$ cat src/rtl/axi_lite_reg_pkg.sv
// Shared types and constants for the AXI4-Lite register slave.
// Response codes, write/read FSM state types and an index-width helper.
package axi_lite_reg_pkg;

    localparam logic [1:0] RESP_OKAY   = 2'b00;
    localparam logic [1:0] RESP_SLVERR = 2'b10;

    typedef enum logic {WR_IDLE, WR_RESP} wr_state_t;
    typedef enum logic {RD_IDLE, RD_RESP} rd_state_t;

    // Width of an index into n registers, never zero.
    function automatic int unsigned idx_width(input int unsigned n);
        return (n > 1) ? $clog2(n) : 1;
    endfunction

endpackage

$ cat src/rtl/axi_lite_if.sv
// AXI4-Lite bus bundle: 32-bit address/data, 2-bit response, no strobes.
// Carries no clock; the owning module supplies it.
interface axi_lite_if;

    logic        aw_valid;
    logic        aw_ready;
    logic [31:0] aw_addr;

    logic        w_valid;
    logic        w_ready;
    logic [31:0] w_data;

    logic        b_valid;
    logic        b_ready;
    logic [1:0]  b_resp;

    logic        ar_valid;
    logic        ar_ready;
    logic [31:0] ar_addr;

    logic        r_valid;
    logic        r_ready;
    logic [31:0] r_data;
    logic [1:0]  r_resp;

    modport slave (
        input  aw_valid, aw_addr, w_valid, w_data, b_ready, ar_valid, ar_addr, r_ready,
        output aw_ready, w_ready, b_valid, b_resp, ar_ready, r_valid, r_data, r_resp
    );

    modport master (
        output aw_valid, aw_addr, w_valid, w_data, b_ready, ar_valid, ar_addr, r_ready,
        input  aw_ready, w_ready, b_valid, b_resp, ar_ready, r_valid, r_data, r_resp
    );

endinterface

$ cat src/rtl/axi_lite_reg_decode.sv
// Word-index decoder for the register bank; purely combinational.
// Classifies an index as read-write, read-only or out of range.
module axi_lite_reg_decode
    import axi_lite_reg_pkg::*;
#(
    parameter int unsigned NUM_RW_REGS = 8,
    parameter int unsigned NUM_RO_REGS = 8,
    parameter int unsigned DECODE_BITS = 10,
    parameter int unsigned RW_IDX_W    = idx_width(NUM_RW_REGS),
    parameter int unsigned RO_IDX_W    = idx_width(NUM_RO_REGS)
) (
    input  logic [DECODE_BITS-1:0] idx,
    output logic                   is_rw,
    output logic                   is_ro,
    output logic                   hit,
    output logic [RW_IDX_W-1:0]    rw_idx,
    output logic [RO_IDX_W-1:0]    ro_idx
);

    // Zero-extend so the range compare is unsigned and cannot wrap.
    logic [31:0] idx_ext;
    assign idx_ext = 32'(idx);

    assign is_rw  = idx_ext < NUM_RW_REGS;
    assign hit    = idx_ext < (NUM_RW_REGS + NUM_RO_REGS);
    assign is_ro  = hit && !is_rw;
    assign rw_idx = RW_IDX_W'(idx_ext);
    assign ro_idx = RO_IDX_W'(idx_ext - NUM_RW_REGS);

endmodule

$ cat src/rtl/axi_lite_if_reg_slave.sv
// AXI4-Lite responder with a read-write control bank and a read-only status bank.
// Write and read paths are independent two-state FSMs.
module axi_lite_if_reg_slave
    import axi_lite_reg_pkg::*;
#(
    parameter int unsigned NUM_RW_REGS  = 8,
    parameter int unsigned NUM_RO_REGS  = 8,
    parameter logic [31:0] RW_RESET_VAL = 32'h0,
    parameter int unsigned DECODE_BITS  = 10
) (
    input  logic                     axil_aclk,
    input  logic                     axil_rst,
    axi_lite_if.slave                s_axil,
    output logic [NUM_RW_REGS*32-1:0] rw_regs,
    output logic [NUM_RW_REGS-1:0]   rw_wr_pulse,
    input  logic [NUM_RO_REGS*32-1:0] ro_regs
);

    localparam int unsigned RW_IDX_W = idx_width(NUM_RW_REGS);
    localparam int unsigned RO_IDX_W = idx_width(NUM_RO_REGS);

    wr_state_t wr_state_q, wr_state_d;
    rd_state_t rd_state_q, rd_state_d;

    logic                   aw_held_q, w_held_q;
    logic [DECODE_BITS-1:0] aw_idx_q;
    logic [31:0]            w_data_q;
    logic [1:0]             b_resp_q;
    logic [31:0]            r_data_q;
    logic [1:0]             r_resp_q;
    logic [31:0]            regs_q [NUM_RW_REGS];
    logic [NUM_RW_REGS-1:0] pulse_q;
    logic [31:0]            ro_words [NUM_RO_REGS];

    logic aw_ready, w_ready, ar_ready, commit;

    logic                wr_is_rw, wr_is_ro, wr_hit;
    logic [RW_IDX_W-1:0] wr_rw_idx;
    logic [RO_IDX_W-1:0] wr_ro_idx;
    logic                rd_is_rw, rd_is_ro, rd_hit;
    logic [RW_IDX_W-1:0] rd_rw_idx;
    logic [RO_IDX_W-1:0] rd_ro_idx;

    axi_lite_reg_decode #(
        .NUM_RW_REGS (NUM_RW_REGS),
        .NUM_RO_REGS (NUM_RO_REGS),
        .DECODE_BITS (DECODE_BITS),
        .RW_IDX_W    (RW_IDX_W),
        .RO_IDX_W    (RO_IDX_W)
    ) u_wr_decode (
        .idx    (aw_idx_q),
        .is_rw  (wr_is_rw),
        .is_ro  (wr_is_ro),
        .hit    (wr_hit),
        .rw_idx (wr_rw_idx),
        .ro_idx (wr_ro_idx)
    );

    axi_lite_reg_decode #(
        .NUM_RW_REGS (NUM_RW_REGS),
        .NUM_RO_REGS (NUM_RO_REGS),
        .DECODE_BITS (DECODE_BITS),
        .RW_IDX_W    (RW_IDX_W),
        .RO_IDX_W    (RO_IDX_W)
    ) u_rd_decode (
        .idx    (s_axil.ar_addr[DECODE_BITS+1:2]),
        .is_rw  (rd_is_rw),
        .is_ro  (rd_is_ro),
        .hit    (rd_hit),
        .rw_idx (rd_rw_idx),
        .ro_idx (rd_ro_idx)
    );

    for (genvar i = 0; i < NUM_RW_REGS; i++) begin : g_rw_out
        assign rw_regs[32*i +: 32] = regs_q[i];
    end

    for (genvar i = 0; i < NUM_RO_REGS; i++) begin : g_ro_in
        assign ro_words[i] = ro_regs[32*i +: 32];
    end

    // Write FSM: capture AW/W independently, commit once both are held.
    always_comb begin
        wr_state_d = wr_state_q;
        aw_ready   = 1'b0;
        w_ready    = 1'b0;
        commit     = 1'b0;
        unique case (wr_state_q)
            WR_IDLE: begin
                aw_ready = !aw_held_q;
                w_ready  = !w_held_q;
                if (aw_held_q && w_held_q) begin
                    commit     = 1'b1;
                    wr_state_d = WR_RESP;
                end
            end
            WR_RESP: begin
                if (s_axil.b_ready) wr_state_d = WR_IDLE;
            end
            default: wr_state_d = WR_IDLE;
        endcase
    end

    always_ff @(posedge axil_aclk) begin
        if (axil_rst) begin
            wr_state_q <= WR_IDLE;
            aw_held_q  <= 1'b0;
            w_held_q   <= 1'b0;
            aw_idx_q   <= '0;
            w_data_q   <= '0;
            b_resp_q   <= RESP_OKAY;
            pulse_q    <= '0;
            for (int i = 0; i < NUM_RW_REGS; i++) regs_q[i] <= RW_RESET_VAL;
        end else begin
            wr_state_q <= wr_state_d;
            pulse_q    <= '0;
            if (aw_ready && s_axil.aw_valid) begin
                aw_held_q <= 1'b1;
                aw_idx_q  <= s_axil.aw_addr[DECODE_BITS+1:2];
            end
            if (w_ready && s_axil.w_valid) begin
                w_held_q <= 1'b1;
                w_data_q <= s_axil.w_data;
            end
            if (commit) begin
                aw_held_q <= 1'b0;
                w_held_q  <= 1'b0;
                b_resp_q  <= (wr_hit && !wr_is_ro) ? RESP_OKAY : RESP_SLVERR;
                if (wr_is_rw) begin
                    regs_q[wr_rw_idx]  <= w_data_q;
                    pulse_q[wr_rw_idx] <= 1'b1;
                end
            end
        end
    end

    // Read FSM: data is registered on the AR handshake edge.
    always_comb begin
        rd_state_d = rd_state_q;
        ar_ready   = 1'b0;
        unique case (rd_state_q)
            RD_IDLE: begin
                ar_ready = 1'b1;
                if (s_axil.ar_valid) rd_state_d = RD_RESP;
            end
            RD_RESP: begin
                if (s_axil.r_ready) rd_state_d = RD_IDLE;
            end
            default: rd_state_d = RD_IDLE;
        endcase
    end

    always_ff @(posedge axil_aclk) begin
        if (axil_rst) begin
            rd_state_q <= RD_IDLE;
            r_data_q   <= '0;
            r_resp_q   <= RESP_OKAY;
        end else begin
            rd_state_q <= rd_state_d;
            if (ar_ready && s_axil.ar_valid) begin
                r_resp_q <= rd_hit ? RESP_OKAY : RESP_SLVERR;
                if (rd_is_rw)      r_data_q <= regs_q[rd_rw_idx];
                else if (rd_is_ro) r_data_q <= ro_words[rd_ro_idx];
                else               r_data_q <= '0;
            end
        end
    end

    assign s_axil.aw_ready = aw_ready;
    assign s_axil.w_ready  = w_ready;
    assign s_axil.b_valid  = (wr_state_q == WR_RESP);
    assign s_axil.b_resp   = b_resp_q;
    assign s_axil.ar_ready = ar_ready;
    assign s_axil.r_valid  = (rd_state_q == RD_RESP);
    assign s_axil.r_data   = r_data_q;
    assign s_axil.r_resp   = r_resp_q;
    assign rw_wr_pulse     = pulse_q;

endmodule

$ cat src/flat_wrapper.sv
// flat-port wrapper written by rule: the top's interface ports become plain ports
module axi_lite_if_reg_slave_flat import axi_lite_reg_pkg::*;
#(
    parameter int unsigned NUM_RW_REGS  = 8,
    parameter int unsigned NUM_RO_REGS  = 8,
    parameter logic [31:0] RW_RESET_VAL = 32'h0,
    parameter int unsigned DECODE_BITS  = 10
)
  (axil_aclk, axil_rst, rw_regs, rw_wr_pulse, ro_regs, s_axil_aw_valid, s_axil_aw_addr, s_axil_w_valid, s_axil_w_data, s_axil_b_ready, s_axil_ar_valid, s_axil_ar_addr, s_axil_r_ready, s_axil_aw_ready, s_axil_w_ready, s_axil_b_valid, s_axil_b_resp, s_axil_ar_ready, s_axil_r_valid, s_axil_r_data, s_axil_r_resp);
  axi_lite_if s_axil_i ();
  input  logic axil_aclk;
  input  logic axil_rst;
  output logic [NUM_RW_REGS*32-1:0] rw_regs;
  output logic [NUM_RW_REGS-1:0] rw_wr_pulse;
  input  logic [NUM_RO_REGS*32-1:0] ro_regs;
  input wire logic [$bits(s_axil_i.aw_valid)-1:0] s_axil_aw_valid;
  input wire logic [$bits(s_axil_i.aw_addr)-1:0] s_axil_aw_addr;
  input wire logic [$bits(s_axil_i.w_valid)-1:0] s_axil_w_valid;
  input wire logic [$bits(s_axil_i.w_data)-1:0] s_axil_w_data;
  input wire logic [$bits(s_axil_i.b_ready)-1:0] s_axil_b_ready;
  input wire logic [$bits(s_axil_i.ar_valid)-1:0] s_axil_ar_valid;
  input wire logic [$bits(s_axil_i.ar_addr)-1:0] s_axil_ar_addr;
  input wire logic [$bits(s_axil_i.r_ready)-1:0] s_axil_r_ready;
  output wire logic [$bits(s_axil_i.aw_ready)-1:0] s_axil_aw_ready;
  output wire logic [$bits(s_axil_i.w_ready)-1:0] s_axil_w_ready;
  output wire logic [$bits(s_axil_i.b_valid)-1:0] s_axil_b_valid;
  output wire logic [$bits(s_axil_i.b_resp)-1:0] s_axil_b_resp;
  output wire logic [$bits(s_axil_i.ar_ready)-1:0] s_axil_ar_ready;
  output wire logic [$bits(s_axil_i.r_valid)-1:0] s_axil_r_valid;
  output wire logic [$bits(s_axil_i.r_data)-1:0] s_axil_r_data;
  output wire logic [$bits(s_axil_i.r_resp)-1:0] s_axil_r_resp;
  assign s_axil_i.aw_valid = s_axil_aw_valid;
  assign s_axil_i.aw_addr = s_axil_aw_addr;
  assign s_axil_i.w_valid = s_axil_w_valid;
  assign s_axil_i.w_data = s_axil_w_data;
  assign s_axil_i.b_ready = s_axil_b_ready;
  assign s_axil_i.ar_valid = s_axil_ar_valid;
  assign s_axil_i.ar_addr = s_axil_ar_addr;
  assign s_axil_i.r_ready = s_axil_r_ready;
  assign s_axil_aw_ready = s_axil_i.aw_ready;
  assign s_axil_w_ready = s_axil_i.w_ready;
  assign s_axil_b_valid = s_axil_i.b_valid;
  assign s_axil_b_resp = s_axil_i.b_resp;
  assign s_axil_ar_ready = s_axil_i.ar_ready;
  assign s_axil_r_valid = s_axil_i.r_valid;
  assign s_axil_r_data = s_axil_i.r_data;
  assign s_axil_r_resp = s_axil_i.r_resp;
  axi_lite_if_reg_slave #(.NUM_RW_REGS(NUM_RW_REGS), .NUM_RO_REGS(NUM_RO_REGS), .RW_RESET_VAL(RW_RESET_VAL), .DECODE_BITS(DECODE_BITS)) u_core (.axil_aclk(axil_aclk), .axil_rst(axil_rst), .s_axil(s_axil_i), .rw_regs(rw_regs), .rw_wr_pulse(rw_wr_pulse), .ro_regs(ro_regs));
endmodule
$ cat config.mk
export PLATFORM = ihp-sg13g2
export DESIGN_NAME = axi_lite_if_reg_slave_flat
export DESIGN_NICKNAME = d
export VERILOG_FILES = /design/src/rtl/axi_lite_reg_pkg.sv /design/src/rtl/axi_lite_if.sv /design/src/rtl/axi_lite_reg_decode.sv /design/src/rtl/axi_lite_if_reg_slave.sv /design/src/flat_wrapper.sv
export SDC_FILE = /design/constraint.sdc
export NUM_CORES = 1
export LEC_CHECK = 0
export BUFFER_PORTS_ARGS = -buffer_cell sg13g2_buf_2
export CORE_MARGIN = 24
export CORE_UTILIZATION = 48
export CTS_BUF_LIST = sg13g2_buf_4 sg13g2_buf_8
export CTS_CLUSTER_SIZE = 8
export DETAILED_ROUTE_END_ITERATION = 7
export HOLD_SLACK_MARGIN = 0.05
export MAX_ROUTING_LAYER = Metal4
export PLACE_DENSITY = 0.76
export SETUP_SLACK_MARGIN = 0.5
export SLEW_MARGIN = 25
export SYNTH_ARGS = -nofsm -noshare
export SYNTH_HDL_FRONTEND = slang
export SYNTH_SLANG_ARGS = --single-unit
$ cat constraint.sdc
create_clock -name axil_aclk -period 1.2 [get_ports axil_aclk]
set_input_delay 0.12 -clock axil_aclk [delete_from_list [all_inputs] [get_ports axil_aclk]]
set_output_delay 0.12 -clock axil_aclk [all_outputs]
set_load 0.02 [all_outputs]
==> key figures, run 1 <==
Timing
  – Hold Fails Final Rpt: 0
  – Final Cycle Share: 111.9%
  – RSZ-0062 raised after global routing: yes
  – Final setup fails: roughly 260
  – Fin. max-slew vios: 0
  – Crit path time final: 1.342 ns
  – Maximum clock rate: 745.0 MHz
  – PnR worst setup slack: -0.1424 ns
  – Max-fanout violation count: 0
  – Worst Max-Slew Pin Slew: 0.2322 ns
  – Layout Skew: 0.009896 ns
  – Slew headroom: roughly nine tenths

Detailed routing
  – Drt pass-1 iters: 5
  – Metal4 Wirelength: roughly 4700 um
  – Drt wl/cell: 39.03 um
  – Post-route ant nets: 0
  – Metal3 WL: 48220 um
  – Routed vias: 16170
  – Total wire length: 108100 um
  – 1st-iter DRT viols: 1062
  – Via density: 5.838
  – Wl on Metal2: between 50000 and 60000 um
  – DRC viols: 0

Power and ir drop
  – Pwr Density: 495.9 nW/um^2
  – Worst vdd ir: 14.00 mV
  – P_leak: 1777 nW

Cells and area
  – Commonest non-fill, non-tap cell in the layout: buf_2
  – Antenna cells: 0
  – Post-route insts no fill: 2769
  – Layout cell share with drive strength beyond 1: 35.39%
  – Syn-to-layout area delta: 45.38%
  – Final nets: approximately 3100
  – Commonest cells after routing, fill and taps aside: buf_2, tiehi, mux2_1

Hold path
  – Hold endpoint: u_core.aw_idx_q[2]
  – Hold path depth: 4
  – Hold crit path type: input port to register
  – Hold path start: s_axil_aw_valid

Yosys
  – Flops & latches, synth: 344
  – Yosys warnings: 1
  – Synth Instances: 1530
  – Synthesized area per cell: 22.45 sq um
  – Post-synthesis cell type count: 26
  – Mapped cell area: 34340 sq um
  – Seq/Total Area, Yosys: 49.07%

Place
  – Post-DP HPWL: around 87000 um
  – Placer Congestion: roughly 0.8
  – Place WS: -0.1712 ns
  – DP Cell Count: about 2600
  – IO buf count: between 600 and 700

Clocking
  – CTS tree: done
  – CTS buffer count: 53
  – Root buf cell: buf_8
  – Clock buffer depth: 3
  – Clk pin slew, worst setup/hold paths: 0.04 ns
  – Sink Count: 344
  – Clk Latency, worst-skew pair: 0.31 ns
  – H-tree Lvls: 3

Critical path
  – CP Data Required Time: approximately 1.4 ns
  – CP cell instances: or4_1 -> nor4_2 -> buf_2 -> buf_2 -> nand2_2 -> buf_16 -> buf_16 -> mux2_1
  – Critical-path maximum fanout: 7
  – R2r setup slk: -0.14 ns
  – Crit path launch type: register
  – Max stage delay on crit path: roughly 0.26 ns
  – R2r endpoint: u_core.regs_q[1][30]
  – Setup crit start: u_core.aw_idx_q[9]
  – Crit Path Category: register to register
  – Worst path slowest cell: or4_1
  – Critical path data arrival time: 1.53 ns
  – Worst setup EP type: register
  – FF-to-FF Start: u_core.aw_idx_q[9]
  – FF-to-FF path depth: 8

Global routing
  – Largest net degree at the start of global routing: 9
  – Metal2 Usage GRT: 32.60%
  – Metal3 GRT Util: 21.42%
  – Metal4 Resource Use GR: 0.4758%
  – Total gr overflow: 0
  – GRT Total Usage: 18.42%
  – First-pass GRT wire length: around 150000 um
  – GR peak layer: Metal2
  – Vias in the first global route: 16750
  – Initial antenna violation count: 0

Floorplanning
  – FP Rows: 70
  – Initial Utilization: 48.54%
  – Die Height: 315.5 um
  – Width of the die: approximately 320 um
  – CORE AREA: 70740 sq um
  – Num tapcells: 0
  – Die area: ~100000 sq um
  – Ports: 664

Status
  – Failing checks: setup timing
  – Run status: complete, but fails checks

Run
  – Max-Cap Viols: 0
## where the power goes
group / total, W / internal (W) / switching (W)
registers: 0.0157 / 0.0157 / 0.0000634
clock network: 0.00653 / 0.00357 / 0.00296
logic: 0.00251 / 0.00138 / 0.00112
## repair_timing
action	4_1_cts	5_1_grt
hold endpoints to repair	44	0
gates resized for setup	187	135
cloned	0	0
setup buffers	33	11
hold buffers	44	0
setup endpoints to repair	645	646
pin swaps	33	13
## worst max-delay path, delay by kind of cell, from the launching register on
family                 cells  cell delay (ns)
multiplexers               1             0.14
buffers and inverters      4             0.40
flip-flops                 1             0.18
AND/OR/NAND/NOR            3             0.50
## per-layer routing
layer,up-vias,share of wire [%]
Metal1,7947,-
Metal2,7703,51
Metal3,516,45
Metal5,-,0
Metal4,0,4.3
## cell usage after synthesis
library cell  count  area [sq um]
nand3_1          66         598.8
buf_16            6         272.2
buf_1           111         805.6
or3_1             1         12.70
or2_1             1         9.072
nor2b_1         257          2332
nor3_1            8         72.58
buf_4            23         333.8
a21oi_1          44         399.2
tiehi             1         7.258
nand4_1           2         21.77
buf_2            25         226.8
nor2_1            9         65.32
or4_1             2         29.03
tielo             1         7.258
nand2_1         123         892.7
and2_1            2         18.14
dfrbpq_1        344         16850
nand3b_1         33         419.1
nor4_2            2         43.55
nand2b_1          3         27.22
nor4_1            1         10.89
mux4_1          128          4877
mux2_1          320          5806
inv_1            11         59.88
buf_8             6         141.5
## final cells by class
| class | instances | area, sq um |
|---|---|---|
| clock buffers | 58 | 1368 |
| repair buffers | 1007 | 13110 |
| tie cells | 346 | 2511 |
| clock inverters | 1 | 10.89 |
| flip-flops and latches | 344 | 16960 |
| inverters | 11 | 90.72 |
| multi-input cells | 1002 | 15870 |
| fillers | 2970 | 20820 |
## worst max-delay path by stage
| stage | endpoint | slack, ns |
|---|---|---|
| final | u_core.regs_q[1][30] | -0.14 |
| after global routing | u_core.regs_q[2][30] | -0.25 |
| after CTS | u_core.regs_q[1][29] | -0.14 |
| after detailed placement | u_core.regs_q[6][20] | -0.17 |
| after global placement | u_core.regs_q[7][2] | -0.12 |
| after floorplan | u_core.regs_q[7][10] | -0.01 |
## registers in the layout, indices dropped and copies added (netlist names)
| signal | count |
|---|---|
| u_core.w_held_q | 1 |
| u_core.s_axil.r_data | 32 |
| u_core.w_data_q | 32 |
| u_core.rw_wr_pulse | 8 |
| u_core.s_axil.b_resp | 1 |
| u_core.regs_q | 256 |
| u_core.s_axil.r_resp | 1 |
| u_core.aw_idx_q | 10 |
| u_core.s_axil.b_valid | 1 |
| u_core.aw_held_q | 1 |
| u_core.s_axil.r_valid | 1 |
## per-stage QoR
step                util (%)  instance area [sq um]  power, W  TNS (ns)  hold WS (ns)
floorplan                  -                  37850   0.01725   -0.3140        0.2232
global placement       62.78                  44410   0.01797    -14.56        0.2815
detailed placement     62.80                  44430   0.01802    -24.97        0.2872
CTS                    68.89                  48730   0.02466    -21.56       0.05359
global route           70.57                  49930   0.02536    -48.55       0.05853
finish                 70.57                  49930   0.02476    -23.62       0.09124
## logic make-up after synthesis
kind of cell           after synthesis  share of synthesized area (%)
AOI/OAI and AO/OA                   44                          1.162
DFF                                344                          49.07
other                                2                        0.04227
buffers and inverters              182                          5.357
muxes                              448                          31.11
and+or+nand+nor                    510                          13.26
Power figures use the tool's default switching activity.
==> run 2: changes to the inputs <==
==> constraint.sdc (replaced) <==
create_clock -name axil_aclk -period 1.2 [get_ports axil_aclk]
set_input_delay 0.06 -clock axil_aclk [delete_from_list [all_inputs] [get_ports axil_aclk]]
set_output_delay 0.06 -clock axil_aclk [all_outputs]
set_load 0.02 [all_outputs]
==> run 2 against run 1 <==
Final cell count decreased by 0.36%. Global-route usage fell by 0.34 points. Clock-buffer cell count decreased by 1. The run still ends with setup timing unresolved. Critical path type unchanged. Non-clock buffer count shrank 11. First-iteration DRC count down 9.0%. Register-to-register slack improved by 0.02 ns.
==> key figures, run 2 (synthesis gave the netlist of run 1 again) <==
Detailed routing
  – Routed vias: 16040 (was 16170)
  – DR top layer: Metal4 (unchanged)
  – Post-route ant nets: 0 (unchanged)
  – Via density: 5.814 (was 5.838)
  – Total wire length: 106900 um (was 108100 um)
  – Metal3 WL: 47070 um (was 48220 um)
  – Drt pass-1 iters: 4 (was 5)
  – Metal4 Wirelength: 4612 um (was 4665 um)
  – Wl on Metal2: 55250 um (was 55180 um)
  – Drt wl/cell: 38.75 um (was 39.03 um)
  – 1st-iter DRT viols: 966 (was 1062)
  – DRC viols: 0 (unchanged)

Timing
  – Final setup fails: 260 (was 262)
  – Worst Max-Slew Pin Slew: 0.2208 ns (was 0.2322 ns)
  – Crit path time final: 1.322 ns (was 1.342 ns)
  – Maximum clock rate: 756.6 MHz (was 745.0 MHz)
  – Hold Fails Final Rpt: 0 (unchanged)
  – Slew headroom: 91.20% (was 90.74%)
  – Setup total negative slack: -18.09 ns (was -23.62 ns)
  – Layout Skew: 0.01252 ns (was 0.009896 ns)
  – PnR worst setup slack: -0.1216 ns (was -0.1424 ns)
  – Fin. max-slew vios: 0 (unchanged)
  – Max-fanout violation count: 0 (unchanged)
  – Final Cycle Share: 110.1% (was 111.9%)
  – Hold slack: 0.1037 ns (was 0.09124 ns)
  – RSZ-0062 raised after global routing: yes (unchanged)

Place
  – IO buf count: 617 (unchanged)
  – Placer Congestion: 0.8577 (was 0.7992)
  – Post-DP HPWL: 85960 um (was 87210 um)
  – DP Cell Count: 2611 (was 2622)

Critical path
  – Worst path slowest cell: or4_1 (unchanged)
  – FF-to-FF path depth: 8 (unchanged)
  – R2r endpoint: u_core.regs_q[0][25] (was u_core.regs_q[1][30])
  – R2r setup slk: -0.12 ns (was -0.14 ns)
  – CP cell instances: or4_1 -> buf_2 -> nor4_2 -> buf_2 -> nand2_2 -> buf_8 -> buf_16 -> mux2_1 (was or4_1 -> nor4_2 -> buf_2 -> buf_2 -> nand2_2 -> buf_16 -> buf_16 -> mux2_1)
  – Critical-path maximum fanout: 8 (was 7)
  – Most frequent CP cell: buf_2
  – FF-to-FF Start: u_core.aw_idx_q[6] (was u_core.aw_idx_q[9])
  – Critical path data arrival time: 1.51 ns (was 1.53 ns)
  – Crit Path Category: register to register (unchanged)
  – CP Data Required Time: 1.39 ns (was 1.38 ns)
  – Worst setup EP type: register (unchanged)
  – Max stage delay on crit path: 0.22 ns (was 0.26 ns)
  – Crit path launch type: register (unchanged)

Cells and area
  – Commonest cells after routing, fill and taps aside: buf_2, tiehi, mux2_1 (unchanged)
  – Post-route insts no fill: 2759 (was 2769)
  – Final core occ: 70.94% (was 70.57%)
  – Layout cell share with drive strength beyond 1: 35.77% (was 35.39%)
  – Final nets: 3113 (was 3124)
  – Commonest non-fill, non-tap cell in the layout: buf_2 (unchanged)
  – Syn-to-layout area delta: 46.15% (was 45.38%)
  – Max reg flops: 256 (unchanged)
  – Antenna cells: 0 (unchanged)
  – Reg with most FFs: u_core.regs_q (unchanged)

Status
  – Failing checks: setup timing (unchanged)
  – Run status: complete, but fails checks (unchanged)

Global routing
  – Initial antenna violation count: 0 (unchanged)
  – Vias in the first global route: 16560 (was 16750)
  – GRT Total Usage: 18.08% (was 18.42%)
  – First-pass GRT wire length: 145100 um (was 147200 um)
  – Total gr overflow: 0 (unchanged)
  – Largest net degree at the start of global routing: 9 (unchanged)

Power and ir drop
  – Comb pwr share: 10.2% (was 10.1%)
  – Total chip power: 0.02479 W (was 0.02476 W)
  – Clock power share: 26.4% (about the same)
  – Pwr Density: 493.9 nW/um^2 (was 495.9 nW/um^2)
  – Sequential power share: 63.4% (was 63.5%)
  – Sw frac: 16.95% (was 16.76%)
  – Int Power: 0.02058 W (was 0.02061 W)
  – P_leak: 1775 nW (was 1777 nW)
  – Worst vdd ir: 8.693 mV (was 14.00 mV)
  – NetSw: 0.004203 W (was 0.004148 W)

Hold path
  – Hold endpoint: u_core.s_axil.r_resp[1] (was u_core.aw_idx_q[2])
  – Hold path start: s_axil_ar_addr[8] (was s_axil_aw_valid)
  – Hold crit path type: input port to register (unchanged)
  – Hold path depth: 4 (unchanged)

Clocking
  – CTS buffer count: 53 (unchanged)
  – Clk pin slew, worst setup/hold paths: 0.03 ns (was 0.04 ns)
  – Root buf cell: buf_8 (unchanged)
  – Sink Count: 344 (unchanged)
  – CTS tree: done (unchanged)
  – Clock buffer depth: 3 (unchanged)
  – Clk Latency, worst-skew pair: 0.31 ns (about the same)
  – H-tree Lvls: 3 (unchanged)

Floorplanning
  – Die Height: 315.5 um (unchanged)
  – FP Rows: 70 (unchanged)
  – Num tapcells: 0 (unchanged)
  – Die area: 99520 sq um (unchanged)
  – Ports: 664 (unchanged)
  – Initial Utilization: 48.54% (unchanged)
  – Width of the die: 315.5 um (unchanged)
  – CORE AREA: 70740 sq um (unchanged)

Run
  – Max-Cap Viols: 0 (unchanged)
[run 2: changes by cell type in the layout (fill, tap and decap cells not counted), sizes merged]
cell	before	now
dlygate4sd3	44	45
inv	12	14
buf	1021	1008
[run 2: power groups by stage]
stage	logic [W]	clock network, W	registers (W)
2_1_floorplan	0.00138	0	0.0158
3_3_place_gp	0.00214	0	0.0159
3_5_place_dp	0.00218	0	0.0159
4_1_cts	0.00239	0.00650	0.0157
5_1_grt	0.00267	0.00693	0.0157
6_report	0.00253	0.00654	0.0157
[run 2: worst max-delay path, delay by kind of cell, from the launching register on]
family | cells | cell delay [ns]
buffers and inverters | 4 | 0.44
flip-flops | 1 | 0.17
multiplexers | 1 | 0.13
AND/OR/NAND/NOR | 3 | 0.44
[run 2: per-stage QoR]
step / cell area, sq um / worst slack, ns
CTS: 48280 / -0.1239
detailed placement: 44440 / -0.1544
global placement: 44430 / -0.1151
global route: 50190 / -0.2099
floorplan: 37690 / -0.01100
finish: 50190 / -0.1216
[run 2: worst max path at each step]
| stage | cells past startpoint | end | slack [ns] | startpoint |
|---|---|---|---|---|
| 2_1_floorplan | 7 | u_core.regs_q[7][10] | -0.01 | u_core.aw_idx_q[6] |
| 3_3_place_gp | 8 | u_core.regs_q[0][17] | -0.12 | u_core.aw_idx_q[6] |
| 3_5_place_dp | 6 | u_core.regs_q[7][4] | -0.15 | u_core.aw_idx_q[6] |
| 4_1_cts | 8 | u_core.regs_q[6][25] | -0.12 | u_core.aw_idx_q[6] |
| 5_1_grt | 7 | u_core.regs_q[2][2] | -0.21 | u_core.aw_idx_q[6] |
| 6_report | 8 | u_core.regs_q[0][25] | -0.12 | u_core.aw_idx_q[6] |
[run 2: area by class of cell]
type | count | area [sq um]
Fill cell | 2901 | 20560
Sequential cell | 344 | 16940
Multi-Input combinational cell | 1002 | 15900
Timing Repair Buffer | 996 | 13370
Tie cell | 346 | 2511
Clock buffer | 57 | 1344
Inverter | 11 | 92.53
Clock inverter | 3 | 29.03
[run 2: timing repair]
item,4_1_cts,5_1_grt
resized for setup,141,205
setup endpoints to repair,611,641
pin swaps,27,15
endpoints found under the hold margin,46,1
hold buffers,44,1
setup buffers,24,19
[run 2: per-layer routing]
metal	global-route usage [%]	vias up
Metal1	-	7944
Metal2	31.86	7641
Metal3	20.82	455
Metal4	0.8658	0
Metal5	-	-
==> run 3: changes to the inputs <==
--- a/config.mk
+++ b/config.mk
@@ -6,7 +6,6 @@
 export NUM_CORES = 1
 export LEC_CHECK = 0
 export BUFFER_PORTS_ARGS = -buffer_cell sg13g2_buf_2
-export CORE_MARGIN = 24
 export CORE_UTILIZATION = 48
 export CTS_BUF_LIST = sg13g2_buf_4 sg13g2_buf_8
 export CTS_CLUSTER_SIZE = 8
@@ -14,7 +13,6 @@
 export HOLD_SLACK_MARGIN = 0.05
 export MAX_ROUTING_LAYER = Metal4
 export PLACE_DENSITY = 0.76
-export SETUP_SLACK_MARGIN = 0.5
 export SLEW_MARGIN = 25
 export SYNTH_ARGS = -nofsm -noshare
 export SYNTH_HDL_FRONTEND = slang
==> run 3 against run 2 <==
The flow still finishes with violations (setup timing). Wire length down 6.2%. Worst hold slack better by 0.037 ns. Utilization down 2.5 points. Global-route usage up 0.92 points. Sequential power about the same. Critical path type unchanged. Largest cell class unchanged. Largest power group unchanged.
==> key figures, run 3 (synthesis gave the netlist of run 1 again) <==
Cells and area
  – Commonest cells after routing, fill and taps aside: buf_2, tiehi, dfrbpq_1 (was buf_2, tiehi, mux2_1)
  – Layout cell share with drive strength beyond 1: 31.11% (was 35.77%)
  – Final nets: 3111 (was 3113)
  – Fill cell count: 3049 (was 2901)
  – Syn-to-layout area delta: 40.80% (was 46.15%)
  – Post-route cell area: 48350 sq um (was 50190 sq um)
  – Reg with most FFs: u_core.regs_q (unchanged)
  – Final core occ: 68.47% (was 70.94%)
  – Antenna cells: 0 (unchanged)
  – Commonest non-fill, non-tap cell in the layout: buf_2 (unchanged)
  – Max reg flops: 256 (unchanged)
  – Post-route insts no fill: 2755 (was 2759)

Critical path
  – Most frequent CP cell: buf_2 (unchanged)
  – CP Data Required Time: 1.38 ns (was 1.39 ns)
  – Worst Path Buf+Inv: 4 (unchanged)
  – Critical-path maximum fanout: 8 (unchanged)
  – Crit path launch type: register (unchanged)
  – Critical path data arrival time: 1.59 ns (was 1.51 ns)
  – CP cell instances: or4_1 -> nor4_2 -> buf_2 -> buf_2 -> nand2_2 -> buf_8 -> buf_16 -> mux2_1 (was or4_1 -> buf_2 -> nor4_2 -> buf_2 -> nand2_2 -> buf_8 -> buf_16 -> mux2_1)
  – Max stage delay on crit path: 0.24 ns (was 0.22 ns)
  – Worst setup EP type: register (unchanged)
  – Crit Path Category: register to register (unchanged)
  – Worst path slowest cell: or4_1 (unchanged)
  – Worst path top cell family by delay: simple AND/OR/NAND/NOR gates (unchanged)

Detailed routing
  – Via density: 5.743 (was 5.814)
  – Routed vias: 15820 (was 16040)
  – Total wire length: 100300 um (was 106900 um)
  – Post-route ant nets: 0 (unchanged)
  – 1st-iter DRT viols: 972 (was 966)
  – DRC viols: 0 (unchanged)
  – Drt wl/cell: 36.42 um (was 38.75 um)
  – Wl on Metal2: 51850 um (was 55250 um)
  – Drt pass-1 iters: 5 (was 4)
  – Metal3 WL: 44890 um (was 47070 um)
  – Metal4 Wirelength: 3600 um (was 4612 um)

Timing
  – Crit path time final: 1.404 ns (was 1.322 ns)
  – Slew headroom: 82.71% (was 91.20%)
  – Layout Skew: 0.007480 ns (was 0.01252 ns)
  – Setup total negative slack: -41.55 ns (was -18.09 ns)
  – Hold Fails Final Rpt: 0 (unchanged)
  – Hold slack: 0.1403 ns (was 0.1037 ns)
  – Fin. max-slew vios: 0 (unchanged)
  – Final setup fails: 264 (was 260)
  – Max-fanout violation count: 0 (unchanged)
  – PnR worst setup slack: -0.2041 ns (was -0.1216 ns)
  – RSZ-0062 raised after global routing: yes (unchanged)
  – Maximum clock rate: 712.2 MHz (was 756.6 MHz)
  – Final Cycle Share: 117.0% (was 110.1%)
  – Worst Max-Slew Pin Slew: 0.4335 ns (was 0.2208 ns)

Power and ir drop
  – P_leak: 1816 nW (was 1775 nW)
  – Pwr Density: 506.2 nW/um^2 (was 493.9 nW/um^2)
  – Worst vdd ir: 9.663 mV (was 8.693 mV)

Place
  – Placer Congestion: 0.8166 (was 0.8577)
  – DP Cell Count: 2618 (was 2611)
  – IO buf count: 617 (unchanged)
  – Post-DP HPWL: 81840 um (was 85960 um)
  – Dpl cell area: 44270 sq um (was 44440 sq um)

Floorplanning
  – CORE AREA: 70620 sq um (was 70740 sq um)
  – FP Rows: 70 (unchanged)
  – Width of the die: 302.5 um (was 315.5 um)
  – Die area: 91490 sq um (was 99520 sq um)
  – Num tapcells: 0 (unchanged)
  – Die Height: 302.5 um (was 315.5 um)
  – Initial Utilization: 48.63% (was 48.54%)
  – Ports: 664 (unchanged)

Clocking
  – Clock buffer depth: 3 (unchanged)
  – CTS buffer count: 52 (was 53)
  – Sink Count: 344 (unchanged)
  – CTS tree: done (unchanged)
  – Clk Latency, worst-skew pair: 0.31 ns (about the same)
  – Clk pin slew, worst setup/hold paths: 0.03 ns (about the same)
  – Root buf cell: buf_8 (unchanged)
  – H-tree Lvls: 3 (unchanged)

Status
  – Run status: complete, but fails checks (unchanged)
  – Failing checks: setup timing (unchanged)

Global routing
  – Vias in the first global route: 16740 (was 16560)
  – Largest net degree at the start of global routing: 9 (unchanged)
  – First-pass GRT wire length: 142900 um (was 145100 um)
  – Initial antenna violation count: 0 (unchanged)
  – GRT Total Usage: 19.00% (was 18.08%)
  – Total gr overflow: 0 (unchanged)

Run
  – Max-Cap Viols: 0 (unchanged)

Hold path
  – Hold crit path type: input port to register (unchanged)
==> run 3: cell count changes in the layout (fill, tap and decap cells not counted), sizes merged <==
cell and change:
buf -4, dlygate4sd3 +3, inv -3
==> run 3: worst register-to-register path: cells and delay by family, from the launching register on <==
family / cells / stage delay [ns]
simple gates: 3 / 0.53
buf+inv: 4 / 0.45
mux: 1 / 0.14
flops: 1 / 0.18
==> run 3: layout make-up <==
cell class,instances,area (sq um),share of cell area [%]
tie,346,2511,5.193
sequential,344,16850,34.86
multi-input combinational,1002,15670,32.41
inverter,11,92.53,0.1914
clock buffer,57,1344,2.780
timing repair buffer,995,11880,24.57
==> run 3: where the power goes <==
group / internal [W] / switching (W) / total (W)
Clock: 0.00350 / 0.00294 / 0.00643
Combinational: 0.00127 / 0.00105 / 0.00233
Sequential: 0.0156 / 0.0000655 / 0.0157
==> run 3: through the flow <==
step	setup WS [ns]	total power [W]
after floorplan	-0.01415	0.01710
after global placement	-0.2335	0.01794
after detailed placement	-0.2702	0.01800
after CTS	-0.1527	0.02440
after global routing	-0.2843	0.02503
final	-0.2041	0.02448
==> run 3: path summary, 6_finish.rpt <==
| path | startpoint | endpoint | slack, ns | depth (start not counted) |
|---|---|---|---|---|
| worst max-delay path | u_core.aw_idx_q[9] | u_core.regs_q[5][9] | -0.20 | 8 |
| worst min register to register | u_core.w_data_q[16] | u_core.w_data_q[16] | 0.30 | 2 |
| worst min-delay path | s_axil_w_valid | u_core.w_data_q[21] | 0.14 | 5 |
| worst max register to register | u_core.aw_idx_q[9] | u_core.regs_q[5][9] | -0.20 | 8 |
==> run 3: timing repair <==
item / in CTS / in global routing
endpoints found under the hold margin: 46 / 0
hold buffers: 48 / 0
endpoints found under the setup margin: 286 / 294
gates resized for setup: 56 / 95
setup buffers: 16 / 17
pin swaps: 0 / 12
==> run 3: routing by layer <==
layer | track usage (%) | share of wire (%)
Metal2 | 33.26 | 52
Metal3 | 22.08 | 45
Metal4 | 0.8327 | 3.6
Metal5 | - | 0
